### src/rtl/note_lookup_arbiter_pkg.sv
// Shared definitions for the note lookup arbiter and its round-robin helper.
package note_lookup_arbiter_pkg;

  // Default widths and the note code that means silence
  localparam int unsigned NOTE_W_DEF    = 6;
  localparam int unsigned PHASE_W_DEF   = 32;
  localparam int unsigned REST_NOTE_DEF = 0;

  // Per-channel vibrato offset width and the lookup wait counter width (latency 0..7)
  localparam int unsigned ADJ_W = 16;
  localparam int unsigned CNT_W = 3;

  // Lookup sequencer states
  typedef enum logic [1:0] {
    ST_IDLE   = 2'd0,
    ST_LOOKUP = 2'd1,
    ST_WRITE  = 2'd2
  } state_t;

  // Low bit index of element idx in a flattened bus of w-bit elements
  function automatic int unsigned slice_lo(input int unsigned idx, input int unsigned w);
    return idx * w;
  endfunction

endpackage

### src/rtl/note_lookup_arbiter_rr_arbiter.sv
// Round-robin search: first set request at or after the pointer, wrapping modulo N.
module note_lookup_arbiter_rr_arbiter #(
  parameter int unsigned N = 4,
  localparam int unsigned IDX_W = $clog2(N)
) (
  input  logic [N-1:0]     req,
  input  logic [IDX_W-1:0] ptr,
  output logic [IDX_W-1:0] grant_idx_c,
  output logic             any_c
);

  int unsigned cand;

  // Walk the channels starting at the pointer; the first requester found wins
  always_comb begin
    grant_idx_c = '0;
    any_c       = 1'b0;
    cand        = 0;
    for (int unsigned k = 0; k < N; k++) begin
      cand = (32'(ptr) + k) % N;
      if (!any_c && req[IDX_W'(cand)]) begin
        any_c       = 1'b1;
        grant_idx_c = IDX_W'(cand);
      end
    end
  end

endmodule

### src/rtl/note_lookup_arbiter.sv
// Shares one note_table between NUM_CH channel sequencers: round-robin grant,
// lookup with configurable table latency, per-channel held phase delta and ack.
// Optional vibrato offset on the looked-up phase: NOTE_LOOKUP_VIBRATO_EN.
module note_lookup_arbiter
  import note_lookup_arbiter_pkg::*;
#(
  parameter int unsigned NUM_CH      = 4,
  parameter int unsigned NOTE_W      = NOTE_W_DEF,
  parameter int unsigned PHASE_W     = PHASE_W_DEF,
  parameter int unsigned LUT_LATENCY = 0,
  parameter int unsigned REST_NOTE   = REST_NOTE_DEF
) (
  input  logic                        i_clk,
  input  logic                        i_rst,
  input  logic [NUM_CH-1:0]           i_req,
  input  logic [NUM_CH*NOTE_W-1:0]    i_note,
  input  logic [NUM_CH*ADJ_W-1:0]     i_adjust,
  output logic [NOTE_W-1:0]           o_lut_note,
  input  logic [PHASE_W-1:0]          i_lut_phase,
  output logic [NUM_CH-1:0]           o_ack,
  output logic [NUM_CH*PHASE_W-1:0]   o_phase_delta,
  output logic                        o_busy
);

  localparam int unsigned CH_W = $clog2(NUM_CH);

  state_t              state;
  logic [CH_W-1:0]     ptr;
  logic [CH_W-1:0]     ch_q;
  logic [NOTE_W-1:0]   note_q;
  logic [CNT_W-1:0]    cnt;
  logic                busy_q;

  logic [CH_W-1:0]     grant_idx_c;
  logic                any_c;
  logic [NOTE_W-1:0]   note_sel_c;
  logic [PHASE_W-1:0]  result_c;

  // Round-robin choice among the current requesters
  note_lookup_arbiter_rr_arbiter #(
    .N (NUM_CH)
  ) u_rr (
    .req         (i_req),
    .ptr         (ptr),
    .grant_idx_c (grant_idx_c),
    .any_c       (any_c)
  );

  // Note code of the channel the arbiter would grant this cycle
  always_comb begin
    note_sel_c = '0;
    for (int unsigned k = 0; k < NUM_CH; k++) begin
      if (CH_W'(k) == grant_idx_c) note_sel_c = i_note[slice_lo(k, NOTE_W) +: NOTE_W];
    end
  end

`ifdef NOTE_LOOKUP_VIBRATO_EN
  logic [ADJ_W-1:0] adj_q;
  logic [ADJ_W-1:0] adj_sel_c;
  logic [ADJ_W-1:0] adj_eff_c;

  // Vibrato offset of the channel the arbiter would grant this cycle
  always_comb begin
    adj_sel_c = '0;
    for (int unsigned k = 0; k < NUM_CH; k++) begin
      if (CH_W'(k) == grant_idx_c) adj_sel_c = i_adjust[slice_lo(k, ADJ_W) +: ADJ_W];
    end
  end

  // A rest keeps the table's rest value; otherwise add the sign-extended offset
  always_comb begin
    adj_eff_c = (note_q == NOTE_W'(REST_NOTE)) ? '0 : adj_q;
    result_c  = i_lut_phase + PHASE_W'($signed(adj_eff_c));
  end

  // Offset is captured at grant so later requester changes do not leak in
  always_ff @(posedge i_clk or posedge i_rst) begin
    if (i_rst) begin
      adj_q <= '0;
    end else if (state == ST_IDLE && any_c) begin
      adj_q <= adj_sel_c;
    end
  end
`else
  logic unused_c;

  // Without vibrato the table result passes straight through
  always_comb begin
    result_c = i_lut_phase;
  end

  assign unused_c = ^{i_adjust, (note_q == NOTE_W'(REST_NOTE))};
`endif

  // Lookup sequencer; the output slice itself holds the captured result so it
  // updates in the same cycle the ack is visible
  always_ff @(posedge i_clk or posedge i_rst) begin
    if (i_rst) begin
      state         <= ST_IDLE;
      ptr           <= '0;
      ch_q          <= '0;
      note_q        <= '0;
      cnt           <= '0;
      busy_q        <= 1'b0;
      o_ack         <= '0;
      o_phase_delta <= '0;
    end else begin
      o_ack <= '0;
      case (state)
        ST_IDLE: begin
          if (any_c) begin
            ch_q   <= grant_idx_c;
            note_q <= note_sel_c;
            cnt    <= '0;
            busy_q <= 1'b1;
            state  <= ST_LOOKUP;
          end
        end
        ST_LOOKUP: begin
          if (cnt == CNT_W'(LUT_LATENCY)) begin
            for (int unsigned k = 0; k < NUM_CH; k++) begin
              if (CH_W'(k) == ch_q) o_phase_delta[slice_lo(k, PHASE_W) +: PHASE_W] <= result_c;
            end
            o_ack[ch_q] <= 1'b1;
            state       <= ST_WRITE;
          end else begin
            cnt <= cnt + CNT_W'(1);
          end
        end
        ST_WRITE: begin
          ptr    <= (ch_q == CH_W'(NUM_CH - 1)) ? '0 : ch_q + CH_W'(1);
          busy_q <= 1'b0;
          state  <= ST_IDLE;
        end
        default: begin
          busy_q <= 1'b0;
          state  <= ST_IDLE;
        end
      endcase
    end
  end

  assign o_lut_note = note_q;
  assign o_busy     = busy_q;

endmodule
### config.mk
export PLATFORM = ihp-sg13g2
export DESIGN_NAME = note_lookup_arbiter
export DESIGN_NICKNAME = d
export VERILOG_FILES = /design/src/rtl/note_lookup_arbiter_pkg.sv /design/src/rtl/note_lookup_arbiter_rr_arbiter.sv /design/src/rtl/note_lookup_arbiter.sv
export SDC_FILE = /design/constraint.sdc
export NUM_CORES = 1
export LEC_CHECK = 0
export ABC_AREA = 1
export BUFFER_PORTS_ARGS = -buffer_cell sg13g2_buf_2
export CAP_MARGIN = 15
export CELL_PAD_IN_SITES_DETAIL_PLACEMENT = 0
export CELL_PAD_IN_SITES_GLOBAL_PLACEMENT = 1
export CORE_ASPECT_RATIO = 0.6
export CORE_UTILIZATION = 42
export CTS_CLUSTER_SIZE = 5
export DETAILED_ROUTE_END_ITERATION = 7
export GPL_TIMING_DRIVEN = 0
export PLACE_DENSITY = 0.9
export SLEW_MARGIN = 20
export SYNTH_ARGS = -nofsm -noshare
export SYNTH_HDL_FRONTEND = slang
export SYNTH_SLANG_ARGS = --single-unit
### constraint.sdc
create_clock -name i_clk -period 5.4 [get_ports i_clk]
set_input_delay 0 -clock i_clk [delete_from_list [all_inputs] [get_ports i_clk]]
set_output_delay 0 -clock i_clk [all_outputs]
set_load 0.02 [all_outputs]
==> results_dict.tcl, run 1 <==
set metrics [dict create \
    yosysWarnings 1 \
    fp.dieArea_um2 40060 \
    row_count 33 \
    taps 0 \
    area_growth_pct 40.92 \
    fin_crit_sh_pct 51.17 \
    cap_viol_max_count 0 \
    drv_fanout 1 \
    cp-end-kind "register" \
    grt_max_degree 17 \
    outcome "complete, but fails checks" \
    violations "max-fanout violations" \
    pin_count 265 \
    hold_viol 0 \
    rr_worst_depth 19 \
    fin_ws_ns 2.637 \
    r2r_end "o_lut_note[1]$_DFFE_PP0P_" \
    viasPerCell 5.628 \
    powerDensity_nw_per_um2 341.1 \
    insertion_delay_ns 0.36 \
    wl_per_cell_um 30.21 \
    critical_path_class "reg -> reg" \
    worst_hold_path_type "in -> async" \
    drtAntennaViolNets 0 \
    cts_resized 0 \
    post-dp-hpwl_um 23050 \
    rsz0062_at_grt "no" \
    ctsLongestPathBuffers 3 \
    first_global_vias 6175 \
    pre_cts_ws_ns 3.384 \
    crit_arrival_ns 3.01 \
    vias 5645 \
    finalPower_mw 5.444 \
    synth_seq_cells 148 \
    fin_area_um2 15960 \
    syn-num-nets 757 \
    max_freq_mhz 361.9 \
    start_util_pct 42.89 \
    place_area_um2 13590 \
    drtIter0Drc 209 \
    cts_tree "built" \
    numCtsBuffers 49 \
    worst_slew_margin_rel_pct 88.80 \
    final_cell_mix "220 x buf_2, 148 x dfrbpq_1, 126 x nand2_1" \
    min_period_ns 2.763 \
    worstPathRequired_ns 5.64 \
    synthFlopType "dfrbpq_1" \
    power.leakage_nw 788.8 \
    final_common_cell "buf_2" \
    reg2reg_setup_slack_ns 2.64 \
    cts_hold_buf 49 \
    post-cts-setup-buffer-count 0 \
    layout-drive-gt1-share_pct 30.51 \
    die_w_um 247.0 \
    skew_ns 0.003621 \
    grt_overflow 0 \
    fin_tns_setup_ns 0 \
    n_fill_cell 1333 \
    start_kind "register" \
    io_buffer_count 200 \
    yosysSeqAreaShare_pct 64.02 \
    clk_pin_slew_ns 0.03 \
    grt_first_pass_wirelength_um 45470 \
    slew_violations 0 \
    setup-violations-final 0 \
    fin_nets 1119 \
    r2r_start "ptr[0]$_DFFE_PP0P_" \
    synth_cells 631 \
    ys_types 26 \
    routabilityCongestion 0.5545 \
    crit_fanout 8 \
    core_area_um2 26410 \
    finalWirelength_um 30300 \
    syn_area_um2 11330 \
    track_usage_pct 10.03 \
    numClockSinks 148 \
    synth_area_per_cell_um2 17.95 \
    cts_root_buf "buf_8" \
    antenna_found_initial 0 \
    drcViolationCount 0 \
    n_antenna_cell 0 \
    worst_slew_pin_slew_ns 0.2808 \
    die_h_um 162.2 \
    first_pass_iters 4 \
    htreeDepth 5 \
    ir_drop_mv 4.631 \
]
-- layer usage --
layer	GRT usage (%)	wire (um)
Metal5	0	0
Metal4	0	444
Metal3	16.42	13660
Metal2	24.61	16190
-- flip-flops by register name (all words and copies together), names as in the netlist --
register and cells:
cnt 3, ptr 2, o_busy 1, o_phase_delta 128, o_lut_note 6, state 2
o_ack 4, ch_q 2
-- logic make-up after synthesis --
family / Yosys count / share of synthesized area (%)
muxes: 1 / 0.1602
AOI/OAI and AO/OA: 137 / 11.01
buffers and inverters: 87 / 6.216
and+or+nand+nor: 255 / 18.22
xor gates and xnor gates: 3 / 0.3845
DFF: 148 / 64.02
-- worst max-delay path by stage --
stage | to | slack, ns | from | depth (start not counted)
3_5_place_dp | o_lut_note[3]$_DFFE_PP0P_ | 3.38 | ptr[0]$_DFFE_PP0P_ | 17
6_report | o_lut_note[1]$_DFFE_PP0P_ | 2.64 | ptr[0]$_DFFE_PP0P_ | 19
4_1_cts | o_lut_note[0]$_DFFE_PP0P_ | 2.68 | ptr[0]$_DFFE_PP0P_ | 19
5_1_grt | o_lut_note[1]$_DFFE_PP0P_ | 2.47 | ptr[0]$_DFFE_PP0P_ | 19
3_3_place_gp | o_phase_delta[47]$_DFFE_PP0P_ | 1.65 | i_rst | 2
2_1_floorplan | ch_q[0]$_DFFE_PP0P_ | 2.67 | i_rst | 1
-- cells in the mapped netlist, types with 2 or more instances --
master,count,area [um^2]
nor2b_1,10,90.72
buf_8,4,94.35
nor2b_2,10,127.0
buf_2,20,181.4
nor3_1,4,36.29
nor2_1,53,384.7
a21oi_1,35,317.5
buf_4,2,29.03
buf_1,7,50.80
dfrbpq_1,148,7250
nor2_2,6,65.32
nand2_1,126,914.5
nand2_2,11,119.8
nand3_1,26,235.9
nand2b_1,7,63.50
o21ai_1,101,916.3
inv_1,51,277.6
xnor2_1,2,29.03
-- area by class of cell --
cell class | count | area, um^2 | share of cell area (%)
timing repair buffer | 311 | 3065 | 19.20
buffer | 34 | 401.0 | 2.512
inverter | 53 | 303.0 | 1.899
clock inverter | 12 | 65.32 | 0.4093
sequential | 148 | 7250 | 45.43
clock buffer | 49 | 1504 | 9.425
multi-input combinational | 396 | 3371 | 21.12
-- power by group --
part	internal, mW	total (mW)	switching [mW]
sequential	2.20	2.37	0.174
combinational	0.760	1.80	1.04
clock	0.884	1.28	0.392
total	3.84	5.44	1.60
-- per-stage QoR --
stage,hold WS [ns],instances,utilization (%)
finish,0.1628,1003,60.44
global route,0.1738,1003,60.44
CTS,0.1295,1003,60.44
detailed placement,0.2258,893,51.47
global placement,0.2243,831,49.76
floorplan,0.1429,631,-
-- critical path: stages (launching register included) --
cell and delay (ns):
dfrbpq_1 0.20, buf_16 0.09, buf_1 0.18, inv_8 0.04, buf_8 0.07, buf_1 0.18
nand2_2 0.08, nand2_2 0.06, nor2_2 0.05, o21ai_1 0.12, nand2_1 0.09, nor2b_2 0.12
buf_8 0.11, buf_1 0.17, nand3_1 0.12, nand3_1 0.09, dlygate4sd3_1 0.42, nor2b_2 0.04
dlygate4sd3_1 0.38, nor2b_2 0.05
No activity file was read; power rests on OpenSTA's default activity.
==> run 2, diff against run 1 <==
--- a/config.mk
+++ b/config.mk
@@ -11,11 +11,11 @@
 export CELL_PAD_IN_SITES_DETAIL_PLACEMENT = 0
 export CELL_PAD_IN_SITES_GLOBAL_PLACEMENT = 1
 export CORE_ASPECT_RATIO = 0.6
-export CORE_UTILIZATION = 42
+export CORE_UTILIZATION = 35
 export CTS_CLUSTER_SIZE = 5
 export DETAILED_ROUTE_END_ITERATION = 7
 export GPL_TIMING_DRIVEN = 0
-export PLACE_DENSITY = 0.9
+export PLACE_DENSITY = 0.8
 export SLEW_MARGIN = 20
 export SYNTH_ARGS = -nofsm -noshare
 export SYNTH_HDL_FRONTEND = slang
==> constraint.sdc (replaced) <==
create_clock -name i_clk -period 2.3 [get_ports i_clk]
set_input_delay 0 -clock i_clk [delete_from_list [all_inputs] [get_ports i_clk]]
set_output_delay 0 -clock i_clk [all_outputs]
set_load 0.02 [all_outputs]
==> run 2 against run 1 <==
  * The run still ends with max-fanout violations unresolved
  * Sequential share of layout area is 0.25 points lower
  * Critical endpoint is now o_lut_note[5]$_DFFE_PP0P_
  * Register-to-register slack lost 2.5 ns
  * Highest routed layer is now Metal5
  * Clock skew increased by 0.0019 ns
==> results_dict.tcl, run 2 (synthesis gave the netlist of run 1 again) <==
set metrics [dict create \
    fin_nets 1123 \
    violations "max-fanout violations" \
    first_global_vias 6048 \
    worst_slew_pin_slew_ns 0.2582 \
    core_area_um2 31550 \
    fp.dieArea_um2 46590 \
    largest_reg_flops 128 \
    power.leakage_nw 1095 \
    cts_tree "built" \
    drv_fanout 1 \
    dp_cells 891 \
    wl_per_cell_um 31.06 \
    die_h_um 174.3 \
    ir_drop_mv 15.07 \
    taps 0 \
    post-cts-setup-buffer-count 0 \
    slew_violations 0 \
    grt_overflow 0 \
    final_cell_mix "222 x buf_2, 148 x dfrbpq_1, 126 x nand2_1" \
    finalWirelength_um 31280 \
    cp_slowest_cell "dlygate4sd3_1" \
    setup-violations-final 0 \
    worst_slew_margin_rel_pct 89.70 \
    crit_arrival_ns 2.38 \
    final_common_cell "buf_2" \
    whs_ns 0.03600 \
    postLayoutCoreUtil_pct 50.87 \
    outcome "complete, but fails checks" \
    path_buf_inv 7 \
    rsz0062_at_grt "no" \
    viasPerCell 5.559 \
    row_count 36 \
    place_area_um2 13580 \
    n_antenna_cell 0 \
    path_cells "buf_16, buf_2, inv_8, buf_8, buf_1, nand2_1, nand2_2, nand2_1, nand2_1, nand2_2, nand3_1, nand2_2, buf_2, nor2_2, nand2_1, nand3_1, dlygate4sd3_1, nor2b_1, nor2b_1" \
    clk_pin_slew_ns 0.03 \
    start_kind "register" \
    n_fill_cell 1795 \
    htreeDepth 5 \
    post-dp-hpwl_um 24000 \
    pin_count 265 \
    grt_first_pass_wirelength_um 45860 \
    antenna_found_initial 0 \
    numCtsBuffers 49 \
    hold_viol 0 \
    crit_path_max_incr_delay_ns 0.39 \
    fin_area_um2 16050 \
    vias 5598 \
    multi_input_area_um2 3371 \
    powerDensity_nw_per_um2 782.0 \
    drtAntennaViolNets 0 \
    skew_ns 0.005508 \
    routabilityCongestion 0.5601 \
    numClockSinks 148 \
    cp-end-kind "register" \
    layout-drive-gt1-share_pct 30.69 \
    regMostFlops "o_phase_delta" \
    first_pass_iters 4 \
    insertion_delay_ns 0.37 \
    fin_cells 1007 \
    fin_tns_setup_ns 0 \
    cpMostUsedCell "nand2_1" \
    finalPower_mw 12.55 \
    fin_ws_ns 0.1657 \
    cts_root_buf "buf_8" \
    worstPathRequired_ns 2.55 \
    cp_top_family "buffers and inverters" \
    min_period_ns 2.134 \
    fin_crit_sh_pct 92.79 \
    start_util_pct 35.90 \
    track_usage_pct 8.722 \
    grt_max_degree 17 \
    cap_viol_max_count 0 \
    critical_path_class "reg -> reg" \
    crit_fanout 8 \
    pre_cts_ws_ns 0.3098 \
    regArea_um2 7250 \
    worst_hold_path_type "in -> async" \
    drtIter0Drc 222 \
    area_growth_pct 41.70 \
    die_w_um 267.2 \
    io_buffer_count 200 \
    max_freq_mhz 468.5 \
    drcViolationCount 0 \
    ctsLongestPathBuffers 3 \
]
run 2: cell type report:
class | instances | area share, %
multi-input cells | 396 | 21.01
clock buffers | 49 | 9.373
plain buffers | 34 | 2.499
flip-flops and latches | 148 | 45.18
clock inverters | 12 | 0.4070
inverters | 53 | 1.899
repair buffers | 315 | 19.64
run 2: final timing paths:
kind	start	end	slack, ns	depth (start not counted)
worst min-delay path	i_rst	o_phase_delta[9]$_DFFE_PP0P_	0.04	3
worst min register to register	o_phase_delta[46]$_DFFE_PP0P_	o_phase_delta[46]$_DFFE_PP0P_	0.28	2
worst max-delay path	ptr[0]$_DFFE_PP0P_	o_lut_note[5]$_DFFE_PP0P_	0.17	19
max in group asynchronous	i_rst	o_phase_delta[96]$_DFFE_PP0P_	1.18	8
worst max register to register	ptr[0]$_DFFE_PP0P_	o_lut_note[5]$_DFFE_PP0P_	0.17	19
min in group i_clk	i_lut_phase[23]	o_phase_delta[119]$_DFFE_PP0P_	0.24	4
run 2: timing repair:
| action | CTS | global route |
|---|---|---|
| resized for setup | 0 | 2 |
| endpoints found under the hold margin | 134 | 0 |
| hold buffers | 55 | 0 |
| endpoints found under the setup margin | 0 | 1 |
run 2: worst reg2reg max path, delay by kind of cell, from the launching register on:
kind	cells	stage delay (ns)
buf+inv	7	1.02
simple gates	12	0.77
flops	1	0.21
run 2: metal layers:
layer	part of all wire [%]	routed length, um	track usage, %
Metal5	0.099	31	0
Metal4	2.0	615	0.2236
Metal3	48	14920	15.23
Metal2	50	15720	19.92
run 2: power by group:
| part | switching [mW] | internal (mW) |
|---|---|---|
| combinational | 2.38 | 1.61 |
| clock | 0.915 | 2.08 |
| sequential | 0.417 | 5.16 |
==> run 3, diff against run 2 <==
--- a/config.mk
+++ b/config.mk
@@ -6,14 +6,14 @@
 export NUM_CORES = 1
 export LEC_CHECK = 0
 export ABC_AREA = 1
-export BUFFER_PORTS_ARGS = -buffer_cell sg13g2_buf_2
 export CAP_MARGIN = 15
 export CELL_PAD_IN_SITES_DETAIL_PLACEMENT = 0
 export CELL_PAD_IN_SITES_GLOBAL_PLACEMENT = 1
 export CORE_ASPECT_RATIO = 0.6
-export CORE_UTILIZATION = 35
+export CORE_UTILIZATION = 43
 export CTS_CLUSTER_SIZE = 5
 export DETAILED_ROUTE_END_ITERATION = 7
+export DONT_BUFFER_PORTS = 1
 export GPL_TIMING_DRIVEN = 0
 export PLACE_DENSITY = 0.8
 export SLEW_MARGIN = 20
==> run 3 against run 2 <==
  * Routed wire length decreased by 7.9%
  * The run still ends with max-fanout violations unresolved
  * Clock-buffer cell count unchanged
  * Critical endpoint unchanged
  * Non-clock buffer count decreased by 199
  * Largest power group unchanged
==> results_dict.tcl, run 3 (synthesis gave the netlist of run 1 again) <==
set metrics [dict create \
    outcome "complete, but fails checks" \
    violations "max-fanout violations" \
    fin_area_um2 14250 \
    area_growth_pct 25.84 \
    gr-usage-metal2_pct 23.17 \
    start_kind "register" \
    min_period_ns 2.134 \
    row_count 32 \
    ir_drop_mv 7.261 \
    grt.busiest_layer "Metal2" \
    pin_count 265 \
    post-dp-hpwl_um 22430 \
    grt_overflow 0 \
    skew_ns 0.006196 \
    rsz0062_at_grt "no" \
    first_global_vias 5357 \
    numClockSinks 148 \
    first_pass_iters 4 \
    whs_ns 0.1802 \
    cp_slowest_cell "dlygate4sd3_1" \
    n_antenna_cell 0 \
    power.leakage_nw 807.1 \
    worstPathRequired_ns 2.55 \
    grt_first_pass_wirelength_um 42420 \
    fin_cells 808 \
    io_buffer_count 0 \
    worst_hold_path_type "in -> reg" \
    numCtsBuffers 49 \
    crit_fanout 8 \
    place_area_um2 11760 \
    largest_reg_flops 128 \
    finalWirelength_um 28820 \
    n_fill_cell 1309 \
    cap_viol_max_count 0 \
    setup-violations-final 0 \
    regMostFlops "o_phase_delta" \
    antenna_found_initial 0 \
    cpMostUsedCell "nand2_1" \
    htreeDepth 5 \
    fin_ws_ns 0.1662 \
    grt_max_degree 17 \
    critical_path_class "reg -> reg" \
    cp-end-kind "register" \
    fp.dieArea_um2 39300 \
    clk_pin_slew_ns 0.03 \
    core_area_um2 25260 \
    fin_nets 924 \
    wl_per_cell_um 35.67 \
    max_freq_mhz 468.7 \
    die_h_um 160.7 \
    powerDensity_nw_per_um2 830.1 \
    hold_viol 0 \
    worst_slew_margin_rel_pct 90.10 \
    final_cell_mix "148 x dfrbpq_1, 126 x nand2_1, 101 x o21ai_1" \
    cts_root_buf "buf_8" \
    dp_cells 691 \
    ctsLongestPathBuffers 3 \
    fin_crit_sh_pct 92.77 \
    path_cells "buf_16, buf_2, inv_8, buf_8, buf_2, nand2_1, nand2_2, nand2_1, nand2_1, nand2_2, nand3_1, nand2_2, buf_2, nor2_2, nand2_1, nand3_1, dlygate4sd3_1, nor2b_1, nor2b_1" \
    finalPower_mw 11.83 \
    slew_violations 0 \
    final_common_cell "dfrbpq_1" \
    routabilityCongestion 0.5489 \
    drcViolationCount 0 \
    layout-drive-gt1-share_pct 13.61 \
    crit_arrival_ns 2.38 \
    postLayoutCoreUtil_pct 56.43 \
    drtAntennaViolNets 0 \
    vias 5073 \
    taps 0 \
    grt_util_metal3_pct 15.84 \
    track_usage_pct 9.689 \
    insertion_delay_ns 0.36 \
    fin_tns_setup_ns 0 \
    grtUsagemetal4_pct 0.4515 \
    worst_slew_pin_slew_ns 0.2482 \
    cts_tree "built" \
    pre_cts_ws_ns 0.2912 \
    drv_fanout 1 \
    viasPerCell 6.278 \
    die_w_um 244.5 \
    drtIter0Drc 265 \
    start_util_pct 44.84 \
    crit_path_max_incr_delay_ns 0.41 \
]
-- run 3: cell types whose count changed in the layout (fill, tap and decap cells not counted) --
cell | before | now
buf_2 | 222 | 23
buf_1 | 65 | 64
dlygate4sd3_1 | 55 | 56
-- run 3: power breakdown --
part | internal (mW) | switching, mW
registers | 5.17 | 1.31
logic | 1.02 | 1.35
clock network | 2.08 | 0.905
total | 8.27 | 3.56
-- run 3: timing repair --
item	4_1_cts	5_1_grt
hold buffers	56	0
setup buffers	0	0
endpoints found under the setup margin	0	1
hold endpoints to repair	136	0
resized for setup	0	3
-- run 3: final cells by class --
class,instances,area [um^2],share of cell area (%)
clock inverter,12,65.32,0.4583
clock buffer,49,1504,10.55
timing repair buffer,116,1355,9.510
buffer,34,401.0,2.813
multi-input combinational,396,3371,23.65
sequential,148,7250,50.87
inverter,53,304.8,2.139
-- run 3: worst paths after layout --
check / to / slack, ns / from / cells past startpoint
setup / recovery: o_lut_note[5]$_DFFE_PP0P_ / 0.17 / ptr[0]$_DFFE_PP0P_ / 19
max in group asynchronous: o_phase_delta[122]$_DFFE_PP0P_ / 1.11 / i_rst / 6
hold / removal: o_phase_delta[98]$_DFFE_PP0P_ / 0.18 / i_lut_phase[2] / 3
hold reg to reg: cnt[2]$_DFFE_PP0P_ / 0.34 / cnt[2]$_DFFE_PP0P_ / 2
min in group asynchronous: o_phase_delta[52]$_DFFE_PP0P_ / 0.36 / i_rst / 3
setup reg to reg: o_lut_note[5]$_DFFE_PP0P_ / 0.17 / ptr[0]$_DFFE_PP0P_ / 19
-- run 3: metal layers --
| layer | share of wire, % | wire length, um | up-vias |
|---|---|---|---|
| Metal1 | - | - | 2499 |
| Metal2 | 51 | 14730 | 2408 |
| Metal3 | 45 | 13010 | 161 |
| Metal4 | 3.7 | 1068 | 5 |
| Metal5 | 0.042 | 12 | - |
-- run 3: worst max-delay path: cells and delay by family, from the launching register on --
kind / cells / cell delay (ns)
simple gates: 12 / 0.82
buf+inv: 7 / 1.01
flops: 1 / 0.21
